## config.mk

```make
export PLATFORM = ihp-sg13g2
export DESIGN_NAME = fft_bitrev_loader
export DESIGN_NICKNAME = d
export VERILOG_FILES = /design/src/rtl/fft_pkg.sv /design/src/rtl/fft_bitrev_index.sv /design/src/rtl/fft_bitrev_loader.sv
export SDC_FILE = /design/constraint.sdc
export NUM_CORES = 1
export LEC_CHECK = 0
export BUFFER_PORTS_ARGS = -buffer_cell sg13g2_buf_2
export CAP_MARGIN = 25
export CELL_PAD_IN_SITES_DETAIL_PLACEMENT = 1
export CELL_PAD_IN_SITES_GLOBAL_PLACEMENT = 1
export CORE_MARGIN = 17
export CORE_UTILIZATION = 25
export DETAILED_ROUTE_END_ITERATION = 7
export GPL_ROUTABILITY_DRIVEN = 0
export PLACE_DENSITY = 0.42
export SLEW_MARGIN = 20
export SYNTH_ARGS = -nofsm -noshare
export SYNTH_HDL_FRONTEND = slang
export SYNTH_SLANG_ARGS = --single-unit
```

## constraint.sdc

```tcl
create_clock -name clk -period 1.8 [get_ports clk]
set_input_delay 0.36 -clock clk [delete_from_list [all_inputs] [get_ports clk]]
set_output_delay 0.36 -clock clk [all_outputs]
set_load 0.05 [all_outputs]
```

## src/rtl/fft_pkg.sv

```systemverilog
// Shared FFT front-end constants, loader state encoding and bit-reversal helper.
package fft_pkg;

  localparam int unsigned FFT_W      = 16;
  localparam int unsigned FFT_N      = 8;
  localparam int unsigned FFT_LOGN   = 3;
  localparam int unsigned BITREV_MAX = 6;

  typedef enum logic {
    FILL  = 1'b0,
    DRAIN = 1'b1
  } state_e;

  // Reverse the low logn bits of i; bits at and above logn come back as zero.
  function automatic logic [BITREV_MAX-1:0] bitrev(input logic [BITREV_MAX-1:0] i,
                                                   input int unsigned logn);
    logic [BITREV_MAX-1:0] r;
    r = '0;
    for (int unsigned k = 0; k < BITREV_MAX; k++) begin
      if (k < logn) r[k] = i[logn - 1 - k];
    end
    return r;
  endfunction

endpackage

```

## src/rtl/fft_bitrev_index.sv

```systemverilog
// Combinational LOGN-bit reversal of the loader write counter.
module fft_bitrev_index
  import fft_pkg::*;
#(
  parameter int unsigned LOGN = FFT_LOGN
) (
  input  logic [LOGN-1:0] idx_i,
  output logic [LOGN-1:0] rev_o
);

  logic [BITREV_MAX-1:0] rev_full;

  assign rev_full = bitrev(BITREV_MAX'(idx_i), LOGN);
  assign rev_o    = rev_full[LOGN-1:0];

endmodule

```

## src/rtl/fft_bitrev_loader.sv

```systemverilog
// Collects one frame at bit-reversed addresses, then streams N/2 natural-order
// operand pairs to the first-stage DIT butterfly.
module fft_bitrev_loader
  import fft_pkg::*;
#(
  parameter  int unsigned N    = FFT_N,
  parameter  int unsigned W    = FFT_W,
  localparam int unsigned LOGN = $clog2(N)
) (
  input  logic            clk,
  input  logic            rst,
  input  logic            in_valid,
  input  logic [W-1:0]    in_data,
  output logic            in_ready,
  input  logic            inv,
  output logic [W-1:0]    a,
  output logic [W-1:0]    b,
  output logic            en,
  output logic            ctrl,
  output logic [LOGN-2:0] pair_idx,
  output logic            frame_done
);

  localparam int unsigned     PW      = LOGN - 1;
  localparam logic [LOGN-1:0] WR_LAST = LOGN'(N - 1);
  localparam logic [PW-1:0]   RD_LAST = PW'(N / 2 - 1);

  state_e          state_q, state_d;
  logic [LOGN-1:0] wr_cnt_q, wr_cnt_d, wr_addr;
  logic [PW-1:0]   rd_cnt_q, rd_cnt_d;
  logic [PW-1:0]   pair_idx_q, pair_idx_d;
  logic [W-1:0]    a_q, a_d, b_q, b_d;
  logic            en_q, en_d, ctrl_q, ctrl_d, fd_q, fd_d;
  logic [W-1:0]    mem [N];
  logic            accept, last_wr, last_rd;

  assign in_ready = (state_q == FILL);
  assign accept   = in_valid && in_ready;
  assign last_wr  = accept && (wr_cnt_q == WR_LAST);
  assign last_rd  = (state_q == DRAIN) && (rd_cnt_q == RD_LAST);

  fft_bitrev_index #(.LOGN(LOGN)) u_bitrev_index (
    .idx_i (wr_cnt_q),
    .rev_o (wr_addr)
  );

  always_ff @(posedge clk) begin
    if (!rst) state_q <= FILL;
    else      state_q <= state_d;
  end

  always_comb begin
    state_d = state_q;
    case (state_q)
      FILL:    if (last_wr) state_d = DRAIN;
      DRAIN:   if (last_rd) state_d = FILL;
      default: state_d = FILL;
    endcase
  end

  // Counters and the registered butterfly interface.
  always_comb begin
    wr_cnt_d   = wr_cnt_q;
    rd_cnt_d   = rd_cnt_q;
    a_d        = a_q;
    b_d        = b_q;
    pair_idx_d = pair_idx_q;
    ctrl_d     = ctrl_q;
    en_d       = 1'b0;
    fd_d       = 1'b0;
    case (state_q)
      FILL: begin
        if (accept) begin
          wr_cnt_d = last_wr ? '0 : wr_cnt_q + 1'b1;
          if (last_wr) begin
            ctrl_d   = inv;
            rd_cnt_d = '0;
          end
        end
      end
      DRAIN: begin
        a_d        = mem[{rd_cnt_q, 1'b0}];
        b_d        = mem[{rd_cnt_q, 1'b1}];
        pair_idx_d = rd_cnt_q;
        en_d       = 1'b1;
        fd_d       = last_rd;
        rd_cnt_d   = last_rd ? '0 : rd_cnt_q + 1'b1;
      end
      default: ;
    endcase
  end

  always_ff @(posedge clk) begin
    if (!rst) begin
      wr_cnt_q   <= '0;
      rd_cnt_q   <= '0;
      a_q        <= '0;
      b_q        <= '0;
      pair_idx_q <= '0;
      en_q       <= 1'b0;
      ctrl_q     <= 1'b0;
      fd_q       <= 1'b0;
    end else begin
      wr_cnt_q   <= wr_cnt_d;
      rd_cnt_q   <= rd_cnt_d;
      a_q        <= a_d;
      b_q        <= b_d;
      pair_idx_q <= pair_idx_d;
      en_q       <= en_d;
      ctrl_q     <= ctrl_d;
      fd_q       <= fd_d;
    end
  end

  // Sample buffer: no reset, contents are only meaningful once a frame completes.
  always_ff @(posedge clk) begin
    if (accept) mem[wr_addr] <= in_data;
  end

  assign a          = a_q;
  assign b          = b_q;
  assign pair_idx   = pair_idx_q;
  assign en         = en_q;
  assign ctrl       = ctrl_q;
  assign frame_done = fd_q;

endmodule

```

======== Word level (Yosys, flattened, before mapping) ========
Memory sizes are Yosys's and may differ from the RTL's. A register that Yosys moved wholly into a read port is not among the register bits.
Index checks and enable logic that the tools add are counted.
word-level totals
  output and inout port bits .............. 38
  input bits .............................. 20
  word-level logic and storage cells ...... 35
  bits in registers ....................... 11
  bits in writable memories ............... 128
  memories ................................ 1
memory list
  memory  depth  bits a word  read ports  clocked after Yosys merged registers in  wr ports  RTL line                 source
  mem     8      16           2           2                                        1         fft_bitrev_loader.sv:34  logic [W-1:0] mem [N];
cells by class
  mux-type cells .......................... 11
  add/sub/neg operators ................... 2
  reductions and logical operators ........ 9
  equal/unequal tests ..................... 4
  bitwise gates (word level) .............. 1
operators with widths
  cell                   count
  $mux W2                3
  $reduce_and A2 Y1      3
  $mux W1                5
  $ne A2 B1 Y1 const B   2
  $pmux W2 S2            1
  $add A3 B1 Y3 const B  1
  $eq A3 B3 Y1 const B   1
  $logic_and A1 B1 Y1    3
  $mux W3                1
  $reduce_and A3 Y1      1
  $add A2 B1 Y2 const B  1
  $eq A2 B2 Y1 const B   1
  $logic_not A1 Y1       2
  $pmux W1 S2            1
  $not A1 Y1             1

======== Logic depth before layout (Yosys ltp) ========
Gate-level depths: netlist of the first run.
  word-level depth ........................ 6
  gate-level depth with buffers ........... 7
  mapped depth without buffers ............ 4

======== Cells and area by module ========
A second synthesis of the first run with hierarchy kept.
unflattened totals
  cells, all modules ...................... 541
  area, all modules ....................... 13,903.2 µm²
by module, submodules not included
  module             times used  seq. area each (µm²)  area an instance (µm²)  cells an instance
  fft_bitrev_loader  1           8,377.1               13,881.4                538
  fft_bitrev_index   1           0.0                   21.8                    3

======== Least setup slack after synthesis of the first run ========
No wires, ideal clock.
  kind .................................... input -> register
  from .................................... input port in_valid
  to ...................................... memory mem[6][10] (netlist bit)
  slack ................................... 710 ps
  required time ........................... 1,678 ps
  arrival ................................. 968 ps
  setup time .............................. 122 ps
  cell stages on the path ................. 5
  path buffers ............................ 2
  cells stage by stage .................... nand3_1 -> nor3_2 -> buf_8 -> buf_16 -> mux2_1
on the way
  word-level cells in the longest chain between the ends .. 3
RTL lines
  element                        RTL line                  source
  start, declared                fft_bitrev_loader.sv:12   input logic in_valid,
  $logic_and A1 B1 Y1            fft_bitrev_loader.sv:38   assign accept = in_valid && in_ready;
  $mux W1                        fft_bitrev_loader.sv:117  if (accept) mem[wr_addr] <= in_data;
  $mux W1 (implied by the code)  fft_bitrev_loader.sv:117
  end, declared                  fft_bitrev_loader.sv:34
No other way between the ends.

======== Worst setup path in the final report of the first run ========
  from .................................... register state_q
  to ...................................... output port in_ready
on the way
  word-level cells in the longest chain between the ends .. 1
RTL lines
  element                      RTL line                 source
  start, declared              fft_bitrev_loader.sv:28  state_e state_q, state_d;
  start signal, assigned       fft_bitrev_loader.sv:49  else state_q <= state_d;
  $not A1 Y1 (no source line)  n/a
  end, declared                fft_bitrev_loader.sv:14  output logic in_ready,
No other way between the ends.

==> results.md, run 1 <==
- Status: complete, but fails checks
- Failing checks: max-fanout violations
- Vias in the first global route: 5207
- Slew Limit Fails: 0
- Final Net Count: 828
- Post-Syn Instances: 534
- Internal: 8.97 mW
- H-tree depth: 5
- Yosys warnings: 1
- CTS Root Cell: buf_8
- Clock transition at path regs: 0.03 ns
- Setup TNS: 0 ns
- IO Count: 58
- Leakage: 2370 nW
- Placed cell areas: 15400 um2
- Clk sinks: 171
- Crit. End Element: output port
- Buffers from clock root to sink, at most: 3
- Clock Latency Late Sink: 0.37 ns
- Post-route insts no fill: 817
- Fillers: 3694
- Critical Path Source Type: register
- Max-fanout violation count: 1
- DP Wirelength: 19800 um
- Cts repair resizes: 0
- Vias per Instance: 5.55
- Syn Area/Cell: 26.0 um2
- Ys flop type: dfrbpq_1
- Layout cell share with drive strength beyond 1: 16.8%
- Width of the die: 270 um
- Die outline height: 270 um
- Clock Skew: 0.00508 ns
- Number of port buffers: 57
- CTS tree: built
- WL final: 27200 um
- Multi-input gate area: 4770 um2
- Vias post-DR: 4537
- Metal4 wire length: 186 um
- Cell Pwr Density: 629 nW/um2
- Routed len/inst: 33.2 um
- Initial DRC count: 130
- Max_slew headroom: 85.1%
- Final worst path period need: 1.45 ns
- Fin area: 17000 um2
- Reg area: 8380 um2
- Yosys reg bits: 171
- Net switching power: 1.70 mW
- RR Startpoint: wr_cnt_q[1]$_SDFFE_PN0P_
- RSZ-0062 raised after global routing: false
- Die area: 72700 um2
- Max Freq: 0.690 GHz
- Drt first pass iters: 4
- CTS buffer count: 49
- Req. time, crit path: 1.44 ns
- Count leader, synth: dfrbpq_1
- Clock Power Share: 36.8%
- Comb power frac: 6.0%
- Row count: 61
- Crit path kind: reg -> out
- Arrival @ worst endpoint: 1.09 ns
- Final period utilization: 80.6%
- Initial antenna violation count: 0
- Hold_sp: inv
- Sequential-to-total area share from yosys stat: 60.3%
- Mapped Area: 13900 um2
- Total grt overflow: 0
- CP startpoint: state_q$_SDFF_PN0_
- Setup Viol. Count Final: 0
- N_taps: 0
- Area leader, netlist: dfrbpq_1
- Initial core utilization: 25.6%
- Max VDD drop: 10.3 mV
- Post-CTS Setup Repair Bufs: 0
- DRC: 0
- Unique masters post-synth: 28
- Min-Delay Path Class: in -> reg
- Final antenna diode count: 0
- Placed cell count: 757
- Final Hold Fails: 0
- Sw Share: 16.0%
- Seq pwr share: 57.2%
- Max-capacitance violation count: 0
- Area grow syn2layout: 22.2%
- Main area contributors after synthesis: dfrbpq_1, mux2_1, mux4_1, a21oi_1, buf_8
- Post-route ant nets: 0
- Critical path fanouts, max: 7
- Slew @ Worst Pin: 0.373 ns
- Core box area: 54200 um2
- Synth top cells by count: dfrbpq_1, mux2_1, nor2_1
- First-pass GRT wire length: 40700 um
- Final Core Density: 31.3%
- Largest net degree at the start of global routing: 17
- CTS Hold Buffers Added: 0
- Global-route usage over all layers: 5.04%
- DRT Metal2 WL: 14700 um
- Routed length on Metal3: 12300 um
- Top cell type's share of synthesized area: 60.3%
-- cells in the final DEF, fill, tap and decap left out, drive strengths merged --
cell type / instances
inv: 14
nand3b: 2
and2: 4
nand2b: 2
dfrbpq: 171
xnor2: 1
nor2b: 31
a22oi: 8
nor3: 4
tiehi: 171
nor2: 37
buf: 156
nand2: 9
a21oi: 32
mux2: 132
xor2: 1
nand3: 3
mux4: 28
nor4: 2
o21ai: 9
-- worst paths after layout --
kind,endpoint,slack [ns],depth (start not counted)
min,ctrl$_SDFFE_PN0P_,0.18,3
max reg2reg,mem[6][15]$_DFFE_PP_,0.49,4
max,in_ready,0.35,3
min reg2reg,pair_idx[1]$_SDFFE_PN0P_,0.31,2
-- per-layer routing --
metal / share of wire, % / GRT usage [%]
Metal2: 54 / 12.2
Metal3: 45 / 8.31
Metal4: 0.68 / 0
Metal5: 0 / 0
-- sequential cells by signal, indices dropped and copies added, names as in the netlist, 2 cells and up --
| name | count |
|---|---|
| wr_cnt_q | 3 |
| mem | 128 |
| pair_idx | 2 |
| rd_cnt_q | 2 |
| b | 16 |
| a | 16 |
-- logic make-up after synthesis --
group           synth area share, %
buf+inv                        5.22
compound gates                 3.30
xor+xnor                      0.209
mux                            25.0
flops                          60.3
other cells                  0.0523
simple gates                   5.84
-- worst max-delay path, stage by stage, from the launching register on --
cell	delay (ns)
dfrbpq_1	0.27
buf_1	0.17
inv_1	0.11
buf_2	0.17
-- per-stage QoR --
stage	total power, mW	worst slack, ns	hold WS [ns]
6_report	10.7	0.350	0.179
5_1_grt	11.1	0.207	0.158
4_1_cts	10.8	0.310	0.157
3_5_place_dp	6.80	0.338	0.311
3_3_place_gp	6.77	0.375	0.308
2_1_floorplan	6.61	0.710	0.298
-- final cells by class --
class	count	area share, %
Tie cell	171	7.31
Inverter	3	0.0962
Clock inverter	11	0.353
Multi-Input combinational cell	305	28.1
Timing Repair Buffer	107	5.88
Clock buffer	49	8.86
Sequential cell	171	49.4
-- power groups by stage --
| stage | clock, mW | combinational, mW | sequential, mW |
|---|---|---|---|
| after floorplan | 0 | 0.549 | 6.06 |
| after global placement | 0 | 0.633 | 6.14 |
| after detailed placement | 0 | 0.644 | 6.16 |
| after CTS | 4.03 | 0.655 | 6.11 |
| after global routing | 4.20 | 0.717 | 6.15 |
| final | 3.94 | 0.642 | 6.10 |
No activity file was read; power rests on OpenSTA's default activity.
==> run 2: changes to the inputs <==
- PLACE_DENSITY: 0.42 -> 0.44
- clock period: 1.8 -> 1.2 ns (I/O delays scaled with it)
==> results.md, run 2 (synthesized netlist as in run 1, its figures left out) <==
- Drt first pass iters: 4
- DRC: 0
- Leakage: 2360 nW
- Final period utilization: 93.3%
- Min-Delay Path Class: in -> reg
- CTS buffer count: 49
- Max-capacitance violation count: 0
- H-tree depth: 5
- Max VDD drop: 11.6 mV
- Final Net Count: 845
- Fin area: 17300 um2
- Width of the die: 270 um
- N_taps: 0
- Die area: 72700 um2
- Cell Pwr Density: 926 nW/um2
- Routed len/inst: 32.2 um
- Number of port buffers: 57
- Vias in the first global route: 5379
- Setup WS pre-CTS: -0.0297 ns
- IO Count: 58
- Status: complete, but fails checks
- Metal4 wire length: 0 um
- Req. time, crit path: 1.46 ns
- Vias per Instance: 5.39
- CTS Hold Buffers Added: 0
- Slew @ Worst Pin: 0.248 ns
- Max stage delay cell, worst path: dfrbpq_1
- Final antenna diode count: 0
- Area grow syn2layout: 24.7%
- Biggest register: mem
- Crit-path leading delay family: buffers and inverters
- Core box area: 54200 um2
- Clk sinks: 171
- Final Hold Fails: 0
- Arrival @ worst endpoint: 1.37 ns
- Setup Viol. Count Final: 0
- Layout cell share with drive strength beyond 1: 18.9%
- Max_slew headroom: 90.1%
- Crit. End Element: register
- Routed length on Metal3: 13000 um
- Clock Skew: 0.00577 ns
- Post-route ant nets: 0
- DP Wirelength: 19800 um
- Placed cell count: 772
- Crit path cell chain: nand2b_2 > nor3_2 > buf_2 > buf_8 > buf_1 > mux2_1
- Final Core Density: 31.9%
- WL final: 26900 um
- Initial antenna violation count: 0
- Max reg flops: 128
- Leading cell types in the layout, fill and taps excluded: tiehi, dfrbpq_1, mux2_1, buf_2, buf_8
- Crit path kind: reg -> reg
- Buffers from clock root to sink, at most: 3
- Post-route insts no fill: 834
- Max Freq: 0.893 GHz
- Global-route usage over all layers: 5.03%
- Row count: 61
- Slew Limit Fails: 0
- Initial DRC count: 90
- Placed cell areas: 15700 um2
- Critical Path Source Type: register
- Final setup margin: 0.0804 ns
- CTS Root Cell: buf_8
- Largest net degree at the start of global routing: 17
- Total grt overflow: 0
- Initial core utilization: 25.6%
- Failing checks: max-fanout violations
- Max-fanout violation count: 1
- CTS tree: built
- Clock Latency Late Sink: 0.37 ns
- Final worst path period need: 1.12 ns
- DRT Metal2 WL: 13800 um
- Die outline height: 270 um
- Vias post-DR: 4493
- Critical path fanouts, max: 8
- Max stage delay on crit path: 0.26 ns
- Clock transition at path regs: 0.03 ns
- Worst path buffer plus inverter count: 3
- First-pass GRT wire length: 40800 um
- Commonest non-fill, non-tap cell in the layout: tiehi
[run 2: path summary, 6_finish.rpt]
check	start	endpoint	slack (ns)	cells after the start
min reg2reg	pair_idx[0]$_SDFFE_PN0P_	pair_idx[0]$_SDFFE_PN0P_	0.31	2
max reg2reg	wr_cnt_q[2]$_SDFFE_PN0P_	mem[1][4]$_DFFE_PP_	0.08	6
max	wr_cnt_q[2]$_SDFFE_PN0P_	mem[1][4]$_DFFE_PP_	0.08	6
min	inv	ctrl$_SDFFE_PN0P_	0.06	3
[run 2: repair_timing]
item                       in CTS  in global routing
setup endpoints to repair       8                 32
setup buffers                   0                  2
pin swaps                       0                  1
gates resized for setup         7                  3
[run 2: area by class of cell]
cell class / count / area [um2]
fill: 3674 / 36900
clock inverter: 11 / 59.9
multi-input combinational: 305 / 4780
sequential: 171 / 8380
clock buffer: 49 / 1500
timing repair buffer: 124 / 1320
inverter: 3 / 21.8
tie: 171 / 1240
[run 2: worst register-to-register path, stage delays in order, from the launching register on]
cell	delay (ns)
dfrbpq_1	0.26
nand2b_2	0.16
nor3_2	0.12
buf_2	0.11
buf_8	0.09
buf_1	0.10
mux2_1	0.16
[run 2: metrics by stage]
stage	TNS [ns]	total power [mW]	hold slack, ns
detailed placement	-0.154	10.2	0.308
CTS	0	16.2	0.0465
global route	-0.00146	16.6	0.0497
finish	0	16.0	0.0632
global placement	-0.154	10.2	0.300
floorplan	0	9.92	0.298
[run 2: power by group]
group / total (mW) / switching (mW) / internal [mW]
sequential: 9.15 / 0.296 / 8.86
combinational: 0.984 / 0.338 / 0.646
clock: 5.89 / 1.90 / 3.98
total: 16.0 / 2.54 / 13.5
[run 2: per-layer routing]
layer	global-route usage [%]	vias to the layer above	share of wire [%]
Metal1	-	2476	-
Metal2	11.4	2017	51
Metal3	8.92	0	49
Metal4	0	0	0
Metal5	0	-	0
